[src/rtl/dmem_arbiter_if.sv]
// ---------------------------------------------------------------------------
// dmem_arbiter_if.sv
//
// Bus interfaces used around dmem_arbiter.
//
// dmem_req_if : one requester port of the arbiter.
//   req    requester -> arbiter  access request, held with fields stable
//                                until gnt (or dropped before gnt)
//   we     requester -> arbiter  1 = write, 0 = read
//   lock   requester -> arbiter  ask to keep the grant next cycle
//   addr   requester -> arbiter  byte address (word aligned)
//   wdata  requester -> arbiter  write data
//   gnt    arbiter -> requester  access accepted this cycle (combinational)
//   rvalid arbiter -> requester  one-cycle pulse, rdata valid
//   rdata  arbiter -> requester  registered read data
//   err    arbiter -> requester  one-cycle pulse, misaligned request rejected
//
// dmem_mem_if : connection to the single-port data memory.
//   we     arbiter -> memory     write enable, commits on posedge clk
//   a      arbiter -> memory     byte address
//   wd     arbiter -> memory     write data
//   rd     memory -> arbiter     combinational read data
// ---------------------------------------------------------------------------
interface dmem_req_if #(
    parameter int AW = 32,
    parameter int DW = 32
);
    logic          req;
    logic          we;
    logic          lock;
    logic [AW-1:0] addr;
    logic [DW-1:0] wdata;
    logic          gnt;
    logic          rvalid;
    logic [DW-1:0] rdata;
    logic          err;

    // Requester side drives the request fields and observes the responses.
    modport master (
        output req, we, lock, addr, wdata,
        input  gnt, rvalid, rdata, err
    );

    // Arbiter side observes the request fields and drives the responses.
    modport slave (
        input  req, we, lock, addr, wdata,
        output gnt, rvalid, rdata, err
    );
endinterface

interface dmem_mem_if #(
    parameter int AW = 32,
    parameter int DW = 32
);
    logic          we;
    logic [AW-1:0] a;
    logic [DW-1:0] wd;
    logic [DW-1:0] rd;

    // The arbiter drives the memory address/write side.
    modport master (
        output we, a, wd,
        input  rd
    );

    // The memory returns read data for the presented address.
    modport slave (
        input  we, a, wd,
        output rd
    );
endinterface

[src/rtl/dmem_arbiter.sv]
// ---------------------------------------------------------------------------
// dmem_arbiter.sv
//
// Shares one single-port data memory between two requesters: port m0 (CPU
// load/store unit) and port m1 (debug/DMA loader). Conflicts are resolved
// round-robin; a requester may hold the grant for up to LOCK_MAX consecutive
// accesses via its lock input (read-modify-write sequences), after which the
// grant is forcibly passed on. Misaligned word accesses are rejected with a
// one-cycle err pulse instead of reaching memory. Read data is captured from
// the memory's combinational read port at the grant edge and presented one
// cycle later with an rvalid pulse.
//
// Ports:
//   clk    system clock, all state on the rising edge
//   rst_n  synchronous active-low reset
//   m0     requester 0 (dmem_req_if.slave)
//   m1     requester 1 (dmem_req_if.slave)
//   mem    data memory connection (dmem_mem_if.master)
//
// Parameters:
//   AW        byte address width
//   DW        data width
//   LOCK_MAX  maximum consecutive locked grants before forced release (>=1)
// ---------------------------------------------------------------------------
module dmem_arbiter #(
    parameter int AW       = 32,
    parameter int DW       = 32,
    parameter int LOCK_MAX = 4
) (
    input  logic        clk,
    input  logic        rst_n,
    dmem_req_if.slave   m0,
    dmem_req_if.slave   m1,
    dmem_mem_if.master  mem
);

    localparam int CW = $clog2(LOCK_MAX + 1);
    localparam logic [CW-1:0] LOCK_LIMIT = CW'(LOCK_MAX);

    typedef enum logic [1:0] {
        OWN_NONE = 2'd0,
        OWN_M0   = 2'd1,
        OWN_M1   = 2'd2
    } owner_t;

    // Arbitration state
    logic          prio;
    owner_t        owner;
    logic [CW-1:0] lock_cnt;

    // Registered responses
    logic          rvalid0;
    logic          rvalid1;
    logic [DW-1:0] rdata0;
    logic [DW-1:0] rdata1;
    logic          err0;
    logic          err1;

    // Winner selection and its muxed request fields
    logic          any_req;
    logic          win;
    logic          win_we;
    logic          win_lock;
    logic [AW-1:0] win_addr;
    logic [DW-1:0] win_wdata;
    logic          aligned;
    logic          grant;
    owner_t        win_owner;
    logic [CW-1:0] base_cnt;
    logic [CW-1:0] run_cnt;
    logic          keep_lock;

    // Pick the winner: a lock owner that is still requesting keeps the
    // grant, a lone requester wins outright, and a tie goes to prio.
    always_comb begin
        any_req = m0.req | m1.req;
        if (owner == OWN_M0 && m0.req) begin
            win = 1'b0;
        end else if (owner == OWN_M1 && m1.req) begin
            win = 1'b1;
        end else if (m0.req && !m1.req) begin
            win = 1'b0;
        end else if (m1.req && !m0.req) begin
            win = 1'b1;
        end else begin
            win = prio;
        end
    end

    // Mux the winner's request onto internal signals.
    always_comb begin
        win_we    = win ? m1.we    : m0.we;
        win_lock  = win ? m1.lock  : m0.lock;
        win_addr  = win ? m1.addr  : m0.addr;
        win_wdata = win ? m1.wdata : m0.wdata;
        aligned   = (win_addr[1:0] == 2'b00);
    end

    // A grant needs a request, an aligned address and no reset in progress;
    // gating with rst_n keeps a write from committing at a reset edge.
    assign grant = rst_n & any_req & aligned;

    assign m0.gnt = grant & ~win;
    assign m1.gnt = grant & win;

    // The memory only sees the winner while it is granted; otherwise the
    // bus rests at zero so nothing stray reaches dmem.
    assign mem.we = grant & win_we;
    assign mem.a  = grant ? win_addr  : '0;
    assign mem.wd = grant ? win_wdata : '0;

    // Lock bookkeeping: the consecutive-grant count only carries over when
    // the winner is the current owner, otherwise this is its first grant.
    // The lock continues only while the count stays below LOCK_MAX.
    always_comb begin
        win_owner = win ? OWN_M1 : OWN_M0;
        base_cnt  = (owner == win_owner) ? lock_cnt : '0;
        run_cnt   = base_cnt + CW'(1);
        keep_lock = win_lock && (run_cnt < LOCK_LIMIT);
    end

    // Arbitration state and registered responses. A rejected misaligned
    // request still advances prio/owner as if granted so the other port is
    // not starved by a stuck bad request.
    always_ff @(posedge clk) begin
        if (!rst_n) begin
            prio     <= 1'b0;
            owner    <= OWN_NONE;
            lock_cnt <= '0;
            rvalid0  <= 1'b0;
            rvalid1  <= 1'b0;
            rdata0   <= '0;
            rdata1   <= '0;
            err0     <= 1'b0;
            err1     <= 1'b0;
        end else begin
            rvalid0 <= grant & ~win & ~win_we;
            rvalid1 <= grant &  win & ~win_we;
            err0    <= any_req & ~aligned & ~win;
            err1    <= any_req & ~aligned &  win;

            if (grant && !win_we) begin
                if (win) begin
                    rdata1 <= mem.rd;
                end else begin
                    rdata0 <= mem.rd;
                end
            end

            if (any_req) begin
                if (keep_lock) begin
                    owner    <= win_owner;
                    lock_cnt <= run_cnt;
                end else begin
                    owner    <= OWN_NONE;
                    lock_cnt <= '0;
                    prio     <= ~win;
                end
            end else begin
                owner    <= OWN_NONE;
                lock_cnt <= '0;
            end
        end
    end

    assign m0.rvalid = rvalid0;
    assign m0.rdata  = rdata0;
    assign m0.err    = err0;
    assign m1.rvalid = rvalid1;
    assign m1.rdata  = rdata1;
    assign m1.err    = err1;

endmodule

[src/flat_wrapper.sv]
// flat-port wrapper written by rule: the top's interface ports become plain ports
module dmem_arbiter_flat 
#(
    parameter int AW       = 32,
    parameter int DW       = 32,
    parameter int LOCK_MAX = 4
)
  (clk, rst_n, m0_req, m0_we, m0_lock, m0_addr, m0_wdata, m0_gnt, m0_rvalid, m0_rdata, m0_err, m1_req, m1_we, m1_lock, m1_addr, m1_wdata, m1_gnt, m1_rvalid, m1_rdata, m1_err, mem_we, mem_a, mem_wd, mem_rd);
  dmem_req_if #(.AW(AW), .DW(DW)) m0_i ();
  dmem_req_if #(.AW(AW), .DW(DW)) m1_i ();
  dmem_mem_if #(.AW(AW), .DW(DW)) mem_i ();
  input  logic clk;
  input  logic rst_n;
  input wire logic [$bits(m0_i.req)-1:0] m0_req;
  input wire logic [$bits(m0_i.we)-1:0] m0_we;
  input wire logic [$bits(m0_i.lock)-1:0] m0_lock;
  input wire logic [$bits(m0_i.addr)-1:0] m0_addr;
  input wire logic [$bits(m0_i.wdata)-1:0] m0_wdata;
  output wire logic [$bits(m0_i.gnt)-1:0] m0_gnt;
  output wire logic [$bits(m0_i.rvalid)-1:0] m0_rvalid;
  output wire logic [$bits(m0_i.rdata)-1:0] m0_rdata;
  output wire logic [$bits(m0_i.err)-1:0] m0_err;
  input wire logic [$bits(m1_i.req)-1:0] m1_req;
  input wire logic [$bits(m1_i.we)-1:0] m1_we;
  input wire logic [$bits(m1_i.lock)-1:0] m1_lock;
  input wire logic [$bits(m1_i.addr)-1:0] m1_addr;
  input wire logic [$bits(m1_i.wdata)-1:0] m1_wdata;
  output wire logic [$bits(m1_i.gnt)-1:0] m1_gnt;
  output wire logic [$bits(m1_i.rvalid)-1:0] m1_rvalid;
  output wire logic [$bits(m1_i.rdata)-1:0] m1_rdata;
  output wire logic [$bits(m1_i.err)-1:0] m1_err;
  output wire logic [$bits(mem_i.we)-1:0] mem_we;
  output wire logic [$bits(mem_i.a)-1:0] mem_a;
  output wire logic [$bits(mem_i.wd)-1:0] mem_wd;
  input wire logic [$bits(mem_i.rd)-1:0] mem_rd;
  assign m0_i.req = m0_req;
  assign m0_i.we = m0_we;
  assign m0_i.lock = m0_lock;
  assign m0_i.addr = m0_addr;
  assign m0_i.wdata = m0_wdata;
  assign m0_gnt = m0_i.gnt;
  assign m0_rvalid = m0_i.rvalid;
  assign m0_rdata = m0_i.rdata;
  assign m0_err = m0_i.err;
  assign m1_i.req = m1_req;
  assign m1_i.we = m1_we;
  assign m1_i.lock = m1_lock;
  assign m1_i.addr = m1_addr;
  assign m1_i.wdata = m1_wdata;
  assign m1_gnt = m1_i.gnt;
  assign m1_rvalid = m1_i.rvalid;
  assign m1_rdata = m1_i.rdata;
  assign m1_err = m1_i.err;
  assign mem_we = mem_i.we;
  assign mem_a = mem_i.a;
  assign mem_wd = mem_i.wd;
  assign mem_i.rd = mem_rd;
  dmem_arbiter #(.AW(AW), .DW(DW), .LOCK_MAX(LOCK_MAX)) u_core (.clk(clk), .rst_n(rst_n), .m0(m0_i), .m1(m1_i), .mem(mem_i));
endmodule
[config.mk]
export PLATFORM = ihp-sg13g2
export DESIGN_NAME = dmem_arbiter_flat
export DESIGN_NICKNAME = d
export VERILOG_FILES = /design/src/rtl/dmem_arbiter_if.sv /design/src/rtl/dmem_arbiter.sv /design/src/flat_wrapper.sv
export SDC_FILE = /design/constraint.sdc
export NUM_CORES = 1
export LEC_CHECK = 0
export BUFFER_PORTS_ARGS = -buffer_cell sg13g2_buf_4
export CAP_MARGIN = 20
export CORE_AREA = 30 30 168 171
export CTS_CLUSTER_SIZE = 6
export DETAILED_ROUTE_END_ITERATION = 10
export DIE_AREA = 0 0 198 201
export PLACE_DENSITY = 0.74
export SETUP_SLACK_MARGIN = 0.4
export SYNTH_ARGS = -nofsm -noshare
export SYNTH_HDL_FRONTEND = slang
export SYNTH_SLANG_ARGS = --single-unit
[constraint.sdc]
create_clock -name clk -period 1.3 [get_ports clk]
set_clock_uncertainty 0.2 [all_clocks]
set_input_delay 0.065 -clock clk [delete_from_list [all_inputs] [get_ports clk]]
set_output_delay 0.065 -clock clk [all_outputs]
set_load 0.01 [all_outputs]
* Word-level counts from Yosys, hierarchy flattened
Cells that the tools add are included. W data, S select, Z words.
Cells by class: reductions and logical operators 14, shift operators 0, $mul 0, div/mod/pow operators 0, eq/ne operators 3, add/sub/neg operators 1, $lt $le $gt $ge 1, mux-type cells 12, bitwise operators 15
Operators with widths (number):
- $mux W32 | 4
- $and A1 B1 Y1 | 10
- $logic_and A1 B1 Y1 | 6
- $mux W1 | 6
- $reduce_and A2 Y1 | 3
- $not A1 Y1 | 4
- $add A3 B1 Y3 const B | 1
- $logic_not A1 Y1 | 3
- $lt A3 B3 Y1 const B | 1
- $mux W3 | 1
- $reduce_and A3 Y1 | 1
- $eq A2 B1 Y1 const B | 1
- $eq A2 B2 Y1 | 1
- $eq A2 B2 Y1 const B | 1
- $logic_not A2 Y1 | 1
- $mux W2 | 1
- $or A1 B1 Y1 | 1
Word-level totals: logic and storage cells 55, output and inout bits 135, bits in writable memories 0, memories kept 0, register bits 74, bits in read-only memories 0, bits in latches 0, input port bits 168

* Logic depth before layout (Yosys ltp)
Gate-level depths: netlist of run 1.
depth after elaboration 14, mapped depth 9, mapped depth without buffers 5

* Worst setup path after synthesis of run 1
Ideal clock, no wire load.
path kind register -> register, start point reg u_core.owner[0], end point reg u_core.rdata0[10] (netlist: u_core.m0.rdata[10]), clock period less this slack 1.362 ns, data required time 0.983 ns, data arrival time 1.045 ns, setup time 0.117 ns, path buffers 3, cell stages (with the launch flop) 9, slack -0.062 ns, path through dfrbpq_1 nor2b_1 a22oi_1 buf_1 a21oi_1 buf_2 buf_8 mux2_1 and2_1
Between the ends: cells in the longest elaborated chain, start to end 9, elaborated cells between the ends (all ways) 14, those cells by class eq/ne: 2; mux: 4; bitwise: 2; reduce/logical: 6
RTL lines:
- start: declaration | line dmem_arbiter.sv:48 | owner_t owner;
- start signal: assignment | line dmem_arbiter.sv:152 | owner <= win_owner;
- $eq A2 B2 Y1 | line dmem_arbiter.sv:79 | end else if (owner == OWN_M1 && m1.req) begin
- $logic_and A1 B1 Y1 | line dmem_arbiter.sv:79
- $mux W1 | line dmem_arbiter.sv:79
- $mux W1 * | line dmem_arbiter.sv:77 | if (owner == OWN_M0 && m0.req) begin
- $mux W32 | line dmem_arbiter.sv:94 | win_addr = win ? m1.addr : m0.addr;
- $logic_not A2 Y1 | line dmem_arbiter.sv:96 | aligned = (win_addr[1:0] == 2'b00);
- $and A1 B1 Y1 | line dmem_arbiter.sv:101 | assign grant = rst_n & any_req & aligned;
- $logic_and A1 B1 Y1 | line dmem_arbiter.sv:142 | if (grant && !win_we) begin
- $reduce_and A2 Y1 (no source line) *
- end signal: assignment | line dmem_arbiter.sv:146 | rdata0 <= mem.rd;
- end: declaration | line dmem_arbiter.sv:54 | logic [DW-1:0] rdata0;
Mark *: on every way between the ends. The rest lies on a longest branch, timed or not. A chain may end at the register's enable or synchronous reset.

* Worst setup path after layout of run 1
start point reg u_core.owner[1], end point reg u_core.prio
Between the ends: cells in the longest elaborated chain, start to end 12, elaborated cells between the ends (all ways) 16, those cells by class add/sub: 1; order compare: 1; eq/ne: 3; mux: 5; bitwise: 2; reduce/logical: 4
RTL lines:
- $eq A2 B2 Y1 | line dmem_arbiter.sv:79
- $logic_and A1 B1 Y1 | line dmem_arbiter.sv:79
- $mux W1 | line dmem_arbiter.sv:79
- $mux W1 | line dmem_arbiter.sv:77
- $mux W2 | line dmem_arbiter.sv:116 | win_owner = win ? OWN_M1 : OWN_M0;
- $eq A2 B2 Y1 | line dmem_arbiter.sv:117 | base_cnt = (owner == win_owner) ? lock_cnt : '0;
- $mux W3 | line dmem_arbiter.sv:117
- $add A3 B1 Y3 | line dmem_arbiter.sv:118 | run_cnt = base_cnt + CW'(1);
- $lt A3 B3 Y1 | line dmem_arbiter.sv:119 | keep_lock = win_lock && (run_cnt < LOCK_LIMIT);
- $logic_and A1 B1 Y1 | line dmem_arbiter.sv:119
- $not A1 Y1 (no source line)
- $reduce_and A2 Y1 (no source line)
- end signal: assignment | line dmem_arbiter.sv:157 | prio <= ~win;
- end: declaration | line dmem_arbiter.sv:47 | logic prio;
Parallel ways exist; a longest one is shown, timed or not.

==> results of run 1 <==
## through the flow
step           TNS, ns  area [um^2]
6_report        -49.43        15200
5_1_grt         -59.15        15200
4_1_cts         -30.03        14900
3_5_place_dp     -8.76        12600
3_3_place_gp     -6.74        12600
2_1_floorplan    -2.83         8290
## placed cells by master, fill, tap and decap left out
cell type and n:
buf_2 22, and4_2 1, nor2b_1 4, nor2b_2 1
nand2b_1 3, inv_1 68, nor2_2 2, nand2_1 5
mux2_1 64, buf_8 48, xnor2_1 2, o21ai_1 4
a21oi_1 3, and2_2 2, tiehi 74, dfrbpq_2 21
and3_1 1, dlygate4sd3_1 41, a22oi_1 65, a21o_1 3
nand3_1 2, and2_1 66, inv_2 3, nand3b_1 1
or4_1 1, tielo 3, a21oi_2 2, buf_1 37
a221oi_1 2, nor3_2 1, nor2_1 6, buf_16 29
buf_4 278, dfrbpq_1 53, inv_4 1
## worst min path at each step
stage          depth (start not counted)            endpoint
2_1_floorplan                          2       u_core.m0.err
3_3_place_gp                           1           m0_rvalid
3_5_place_dp                           1           m0_rvalid
4_1_cts                                5  u_core.lock_cnt[0]
5_1_grt                                5    u_core.m1.rvalid
6_report                               5  u_core.lock_cnt[0]
## where the power goes
group	internal, mW	switching [mW]	total (mW)
Combinational	0.548	0.296	0.844
Clock	1.85	0.804	2.66
Sequential	3.13	0.0141	3.15
## worst min-delay path: stages
cell	delay [ns]
buf_4	0.07
o21ai_1	0.08
buf_1	0.10
a21oi_1	0.04
and2_1	0.07
## registers in the layout, indices dropped and copies added (netlist names), 2 cells and up
name / cells
u_core.owner: 2
u_core.m0.rdata: 32
u_core.m1.rdata: 32
u_core.lock_cnt: 3
## routing by layer
layer / vias to the layer above / global-route usage [%] / share of wire [%]
Metal5: - / 0 / 0.063
Metal1: 2388 / - / -
Metal3: 108 / 17.5 / 45
Metal2: 2244 / 27.0 / 53
Metal4: 2 / 0.125 / 2.2
## cell families after synthesis
group                     Yosys count  share of synthesized area (%)
muxes                              64                           15.7
other                               2                          0.196
DFF                                74                           49.0
buffers and inverters             103                           11.5
AOI/OAI and AO/OA                  79                           11.5
xor gates and xnor gates            2                          0.392
and+or+nand+nor                    96                           11.7
## timing repair
item | in CTS | in global routing
pin swaps | 33 | 6
gates resized for setup | 76 | 44
setup buffers | 18 | 11
hold endpoints to repair | 73 | 3
endpoints found under the setup margin | 139 | 157
## layout make-up
type                    count  area, um^2  share of cell area, %
repair buffers            438        6870                   45.2
flip-flops and latches     74        3660                   24.1
multi-input cells         241        2950                   19.4
clock buffers              17         749                   4.93
tie cells                  77         559                   3.68
inverters                  66         370                   2.44
clock inverters             6        32.7                  0.215
==> metrics.csv, run 1 <==
metric,value,unit
die_height,201,um
min_from,rst_n,
coreArea,19300,um^2
worst_slew_pin_slew,0.211,ns
drc_errors,0,
path_class,register to register,
ios,303,
finalPower,6.65,mW
finalCriticalPeriod,1.89,ns
grt_max_degree,17,
clock_sinks,74,
synthTopCellsByArea,"dfrbpq_1 (49%), mux2_1 (16%), a22oi_1 (9.5%)",
clk_latency,0.29,ns
power_density,437,nW/um^2
synth_area_leader_cell,dfrbpq_1,
diodes,0,
routedWlPerCell,36.4,um
grt_usage,10.9,%
ir_drop,12.7,mV
metal2_length,17700,um
drt_iter0_drc,317,
clockBufferDepth,2,
max_freq,0.528,GHz
fin_hold_ws,-0.0212,ns
num-fill-cells,683,
syn_inst,420,
cts_root_buffer,buf_8,
antenna_found_initial,0,
end_kind,register,
die_area,39800,um^2
rsz0062_at_grt,true,
timing.rr.end,u_core.prio,
drt_pass1_iterations,5,
slowest_delay,0.19,ns
ctsHoldBuffers,41,
setup_viol,137,
min_path_type,primary input to register,
crit_top_cell,buf_1,
critical_path_buf_inv_count,12,
grt_first_pass_wirelength,45300,um
ys_seq_elements,74,
crit_fanout,3,
critPathLaunchType,register,
gr-total-overflow,0,
cpLargestDelayFamily,buffers and inverters,
r2r-start,u_core.owner[1],
crit_path_start,u_core.owner[1],
metal3WireLength,15000,um
synth_warnings,1,
synth_sequential_area_ratio,49.0,%
grt_pass1_vias,5057,
run_status,"complete, but fails checks",
final_cells,919,
drive_above_1_share,44.7,%
synth_top_area_share,49.0,%
clk_pin_slew,0.03,ns
hold_viol_final,3,
maxSlewHeadroom,91.6,%
critical_path_depth,17,
failed_checks,"hold timing, fanout limit, setup timing",
ys_top_cells_by_count,"dfrbpq_1 (74), and2_1 (68), inv_1 (66)",
ff2ff_setup_slack,-0.59,ns
taps,0,
vias,4742,
placed_cells,826,
dp_hpwl,26600,um
area_growth,105,%
cp_data_required_time,1.24,ns
gp_congestion,0.714,
std_cell_rows,37,
wirelength,33400,um
numCtsBuffers,17,
drv_fanout,1,
start_util,38.4,%
viasPerCell,5.16,
cts_tree,done,
yosysMostFrequentCell,dfrbpq_1,
final_core_util,78.8,%
drtAntennaViolNets,0,
worstPathArrival,1.83,ns
p_leak,468,nW
fin_nets,1083,
dp_worst_setup_slack,-0.132,ns
syn_area,7400,um^2
slowest_stage,dfrbpq_2,
setup_ws,-0.593,ns
ys.flop_type,dfrbpq_1,
h-tree-depth,4,
dieWidth,198,um
io_buffers,300,
drv_cap,0,
synth_area_per_cell,17.6,um^2
slew_violations,0,
crit_chain,buf_2 -> nand2b_1 -> a22oi_1 -> buf_1 -> buf_1 -> buf_1 -> buf_1 -> buf_2 -> buf_2 -> buf_2 -> buf_1 -> buf_1 -> buf_1 -> buf_2 -> a21oi_2 -> nand2b_1 -> a221oi_1,
synth.distinct_cells,27,
reg2reg_depth,17,
metal4WireLength,735,um
crit_end,u_core.prio,
finalCritPeriodShare,146,%
Power figures use the tool's default switching activity.
==> run 2: changes to the inputs <==
SETUP_SLACK_MARGIN = 0.5   (was 0.4)
==> run 2 against run 1 <==
  * The run still ends with hold timing, fanout limit, setup timing unresolved
  * Die area unchanged
  * Critical path depth down 8
  * Maximum frequency up 11%
  * Flip-flop and latch count unchanged
  * First-iteration DRC count up 53%
  * Setup slack better by 0.18 ns
  * Total power up 0.90%
  * Count of clock-buffer cells in the layout unchanged
  * Via count up 12%
  * Sequential share of layout area down 0.26 points
  * Wire length up 12%
  * Critical endpoint is now mem_we
  * Largest cell class unchanged
  * Largest power group unchanged
==> metrics.csv, run 2 (synthesized netlist as in run 1, its figures left out) <==
metric,value,unit,change
run_status,"complete, but fails checks",,
failed_checks,"hold timing, fanout limit, setup timing",,
slowest_delay,0.21,ns,+0.02 ns
crit_chain,buf_1 -> nor2b_1 -> a221oi_1 -> and2_2 -> buf_2 -> buf_8 -> nor2_2 -> nor3_2 -> buf_4,,
dp_hpwl,27200,um,+2.4%
drive_above_1_share,45.3,%,+0.62 points
routedWlPerCell,38.9,um,+6.9%
drc_errors,0,,unchanged
r2r-start,u_core.owner[1],,
grt_pass1_vias,5343,,+5.7%
crit_path_start,u_core.owner[1],,
gp_congestion,0.738,,+3.4%
cts_root_buffer,buf_8,,
ff2ff_setup_slack,-0.33,ns,+0.26 ns
crit_fanout,7,,+4
finalPower,6.71,mW,+0.90%
drv_fanout,1,,unchanged
finalSetupTns,-40.41,ns,+9.02 ns
setup_viol,135,,-1.5%
fin_hold_ws,-0.160,ns,-0.138 ns
cpLargestDelayFamily,buffers and inverters,,
antenna_found_initial,0,,unchanged
comb_power_share,12.4,%,-0.3 points
slew_violations,0,,unchanged
finalCriticalPeriod,1.71,ns,-0.183 ns
drv_cap,0,,unchanged
drtAntennaViolNets,0,,unchanged
p_clk_share,40.4,%,+0.4 points
crit_end,mem_we,,
timing.rr.end,u_core.m1.rdata[18],,
grt_first_pass_wirelength,48900,um,+7.9%
diodes,0,,unchanged
setup_ws,-0.410,ns,+0.183 ns
max_freq,0.585,GHz,+11%
wirelength,37600,um,+12%
final_common_cell,buf_4,,
min_from,m1_lock,,
critical_path_depth,9,,-8
path_class,register to output port,,
dieWidth,198,um,unchanged
area_growth,112,%,
h-tree-depth,4,,unchanged
die_height,201,um,unchanged
drt_iter0_drc,485,,+53%
clockBufferDepth,2,,unchanged
end_kind,output port,,
clock_sinks,74,,unchanged
cts_tree,done,,
maxSlewHeadroom,92.2,%,+0.59 points
io_buffers,300,,unchanged
slowest_stage,a221oi_1,,
switching_share,17.6,%,+0.83 points
numCtsBuffers,17,,unchanged
power_density,427,nW/um^2,-2.4%
fin_nets,1130,,+4.3%
die_area,39800,um^2,unchanged
ctsHoldBuffers,35,,-15%
viasPerCell,5.49,,+6.5%
min_path_type,primary input to register,,
coreArea,19300,um^2,unchanged
ir_drop,4.31,mV,-66%
grt_usage,11.8,%,+0.90 points
reg2reg_depth,9,,-8
cp_data_required_time,1.03,ns,-0.21 ns
clk_pin_slew,0.03,ns,about the same
ios,303,,unchanged
gr-total-overflow,0,,unchanged
start_util,38.4,%,unchanged
p_int,5.53,mW,-0.11%
taps,0,,unchanged
clk_latency,0.30,ns,about the same
grt_max_degree,17,,unchanged
finalCritPeriodShare,132,%,-14 points
vias,5307,,+12%
power_switching,1.18,mW,+5.9%
seqPwrFrac,47.1,%,-0.2 points
critical_path_buf_inv_count,4,,-8
worst_slew_pin_slew,0.196,ns,-0.0148 ns
p_leak,454,nW,-2.9%
final_core_util,81.6,%,+2.7 points
hold_viol_final,7,,+4
critPathLaunchType,register,,
worstPathArrival,1.44,ns,-0.39 ns
drt_pass1_iterations,5,,unchanged
std_cell_rows,37,,unchanged
mostFrequentLayoutCells,"buf_4 (232), buf_1 (107), buf_8 (93), tiehi (74), inv_1 (71)",,
rsz0062_at_grt,true,,
-- run 2: cell types whose count changed in the layout (fill, tap and decap cells not counted), moves of 3 or more --
| cell | previous run | this run |
|---|---|---|
| buf_1 | 37 | 107 |
| dfrbpq_1 | 53 | 6 |
| dfrbpq_2 | 21 | 68 |
| buf_4 | 278 | 232 |
| buf_8 | 48 | 93 |
| buf_2 | 22 | 12 |
| buf_16 | 29 | 23 |
| dlygate4sd3_1 | 41 | 35 |
| inv_1 | 68 | 71 |
| inv_2 | 3 | 0 |
-- run 2: cell type report --
| cell class | instances | area (um^2) |
|---|---|---|
| timing repair buffer | 485 | 7310 |
| sequential | 74 | 3750 |
| fill | 619 | 3550 |
| multi-input combinational | 241 | 2950 |
| clock buffer | 17 | 749 |
| tie | 77 | 559 |
| inverter | 66 | 365 |
| clock inverter | 6 | 32.7 |
-- run 2: power by group through the flow --
stage | combinational, mW | clock (mW) | sequential (mW)
6_report | 0.835 | 2.71 | 3.16
5_1_grt | 0.883 | 2.81 | 3.16
4_1_cts | 0.783 | 2.69 | 3.16
3_5_place_dp | 0.659 | 0 | 3.17
3_3_place_gp | 0.641 | 0 | 3.17
2_1_floorplan | 0.221 | 0 | 3.17
-- run 2: metal layers --
layer / wire, um / track usage (%)
Metal2: 19700 / 30.2
Metal3: 16100 / 18.3
Metal4: 1750 / 0.0453
Metal5: 0 / 0
-- run 2: what timing repair did --
| item | in CTS | in global routing |
|---|---|---|
| pin swaps | 5 | 5 |
| gates cloned | 0 | 0 |
| setup buffers | 65 | 13 |
| gates resized for setup | 159 | 20 |
| endpoints found under the hold margin | 73 | 7 |
| setup endpoints to repair | 206 | 206 |
-- run 2: worst min-delay path by stage --
stage | end | slack, ns | cells after the start
after global routing | u_core.prio | -0.16 | 4
after CTS | u_core.prio | -0.18 | 4
after global placement | u_core.prio | 0.06 | 3
after floorplan | u_core.m0.err | -0.0002 | 2
after detailed placement | u_core.prio | 0.06 | 3
final | u_core.prio | -0.16 | 4
-- run 2: worst reg2reg max path: stages (launching register included) --
cell	delay, ns
dfrbpq_2	0.19
buf_1	0.07
nor2b_1	0.05
a221oi_1	0.21
buf_1	0.13
nand3b_1	0.13
buf_8	0.15
buf_16	0.10
mux2_1	0.17
and2_1	0.12
-- run 2: stage by stage --
step / setup slack (ns) / instance area [um^2] / hold WS (ns) / cells
2_1_floorplan: -0.0541 / 8290 / -0.000219 / 495
3_3_place_gp: -0.0936 / 12700 / 0.0645 / 830
3_5_place_dp: -0.175 / 12700 / 0.0608 / 830
4_1_cts: -0.398 / 15400 / -0.182 / 953
5_1_grt: -0.538 / 15700 / -0.157 / 966
6_report: -0.410 / 15700 / -0.160 / 966
==> run 3: changes to the inputs <==
RECOVER_POWER = 100   (was not set)
==> run 3 against run 2 <==
  * The flow still finishes with violations (hold timing, fanout limit, setup timing)
  * Cell area shrank 0.75%
  * Total power shrank 0.13%
  * Sequential power is essentially flat
  * Count of clock-buffer cells in the layout is the same
  * Hold slack is essentially flat
  * Flip-flop and latch count is the same
  * Core utilization shrank 0.61 points
  * Critical path type unchanged
  * Largest cell class unchanged
  * Largest power group unchanged
==> metrics.csv, run 3 (synthesized netlist as in run 1, its figures left out) <==
metric,value,unit,change
path_class,register to output port,,
diodes,0,,unchanged
std_cell_rows,37,,unchanged
numCtsBuffers,17,,unchanged
cpLargestDelayFamily,buffers and inverters,,
r2r-start,u_core.owner[1],,
comb_power_share,12.4,%,about the same
min_to,u_core.prio,,
hold_viol_final,5,,-2
grt_pass1_vias,5343,,unchanged
mostFrequentLayoutCells,"buf_4 (232), buf_1 (108), buf_8 (92), tiehi (74), inv_1 (71)",,
failed_checks,"hold timing, fanout limit, setup timing",,
final_cells,966,,unchanged
rsz0062_at_grt,true,,
min_from,m1_lock,,
clk_pin_slew,0.03,ns,about the same
final_core_util,80.9,%,-0.61 points
placed_cells,830,,unchanged
slowest_delay,0.21,ns,about the same
coreArea,19300,um^2,unchanged
cts_root_buffer,buf_8,,
finalCritPeriodShare,131,%,about the same
placed_area,12700,um^2,unchanged
ctsHoldBuffers,35,,unchanged
dp_hpwl,27200,um,unchanged
grt_usage,11.8,%,unchanged
cts_tree,done,,
dp_worst_setup_slack,-0.175,ns,unchanged
finalSetupTns,-40.58,ns,-0.176 ns
seqPwrFrac,47.0,%,about the same
slew_violations,0,,unchanged
crit_chain,buf_1 -> nor2b_1 -> a221oi_1 -> and2_2 -> buf_2 -> buf_8 -> nor2_2 -> nor3_2 -> buf_4,,
max_freq,0.585,GHz,about the same
clk_latency,0.30,ns,about the same
h-tree-depth,4,,unchanged
routedWlPerCell,38.8,um,-0.16%
finalCriticalPeriod,1.71,ns,-0.00115 ns
p_clk_share,40.6,%,+0.2 points
ff2ff_setup_slack,-0.32,ns,about the same
antenna_found_initial,0,,unchanged
setup_viol,135,,unchanged
drtAntennaViolNets,0,,unchanged
fin_hold_ws,-0.159,ns,+0.000232 ns
grt_max_degree,17,,unchanged
cp_data_required_time,1.03,ns,about the same
wirelength,37500,um,-0.16%
viasPerCell,5.50,,+0.15%
critPathLaunchType,register,,
taps,0,,unchanged
vias,5315,,+0.15%
drc_errors,0,,unchanged
grt_first_pass_wirelength,48900,um,unchanged
power_density,429,nW/um^2,+0.62%
p_leak,452,nW,-0.38%
crit_fanout,7,,unchanged
end_kind,output port,,
worst_slew_pin_slew,0.218,ns,+0.0217 ns
drv_cap,0,,unchanged
dieWidth,198,um,unchanged
reg2reg_depth,9,,unchanged
ir_drop,5.75,mV,+33%
min_path_cells,4,,unchanged
drt_pass1_iterations,4,,-1
power_switching,1.19,mW,+0.54%
final_area,15600,um^2,-0.75%
switching_share,17.7,%,+0.12 points
finalPower,6.70,mW,-0.13%
drv_fanout,1,,unchanged
io_buffers,300,,unchanged
area_growth,111,%,
timing.rr.end,u_core.m1.rdata[18],,
drt_iter0_drc,461,,-4.9%
min_path_type,primary input to register,,
die_area,39800,um^2,unchanged
drive_above_1_share,39.4,%,-5.9 points
die_height,201,um,unchanged
clock_sinks,74,,unchanged
maxSlewHeadroom,91.3,%,-0.87 points
ios,303,,unchanged
critical_path_buf_inv_count,4,,unchanged
gr-total-overflow,0,,unchanged
setup_ws,-0.409,ns,+0.00115 ns
p_int,5.51,mW,-0.27%
final_common_cell,buf_4,,
gp_congestion,0.738,,unchanged
start_util,38.4,%,unchanged
run_status,"complete, but fails checks",,
slowest_stage,a221oi_1,,
worstPathArrival,1.44,ns,about the same
clockBufferDepth,2,,unchanged
fin_nets,1130,,unchanged
run 3: worst max-delay path by stage:
stage | cells past startpoint | startpoint | end | slack [ns]
2_1_floorplan | 7 | u_core.owner[0] | u_core.m1.rdata[10] | -0.05
3_3_place_gp | 7 | u_core.owner[0] | u_core.m1.rdata[9] | -0.09
3_5_place_dp | 7 | u_core.owner[0] | u_core.m1.rdata[22] | -0.18
4_1_cts | 9 | u_core.owner[1] | mem_wd[2] | -0.40
5_1_grt | 9 | u_core.owner[1] | mem_a[20] | -0.54
6_report | 9 | u_core.owner[1] | mem_we | -0.41
run 3: power groups by stage:
stage / Sequential, mW / Clock [mW] / Combinational [mW]
final: 3.15 / 2.72 / 0.831
after global routing: 3.15 / 2.81 / 0.879
after CTS: 3.16 / 2.69 / 0.783
after detailed placement: 3.17 / 0 / 0.659
after global placement: 3.17 / 0 / 0.641
after floorplan: 3.17 / 0 / 0.221
run 3: timing repair:
item                                    4_1_cts  5_1_grt
pin swaps                                     5        5
endpoints found under the setup margin      206      206
setup buffers                                65       13
gates resized for setup                     159       20
endpoints found under the hold margin        73        7
run 3: cell type report:
type                    instances  area [um^2]
multi-input cells             241         2950
repair buffers                485         7300
clock inverters                 6         32.7
fillers                       657         3670
inverters                      66          365
tie cells                      77          559
flip-flops and latches         74         3650
clock buffers                  17          749
run 3: tightest hold or removal path: cells and delay by family:
kind,cells,cell delay (ns)
compound gates,2,0.14
buf+inv,2,0.10
run 3: routing by layer:
layer   up-vias  wire (um)  GRT usage (%)
Metal1     2480          -              -
Metal2     2606      19600           30.2
Metal3      229      16100           18.3
Metal4        0       1740         0.0453
Metal5        -          0              0
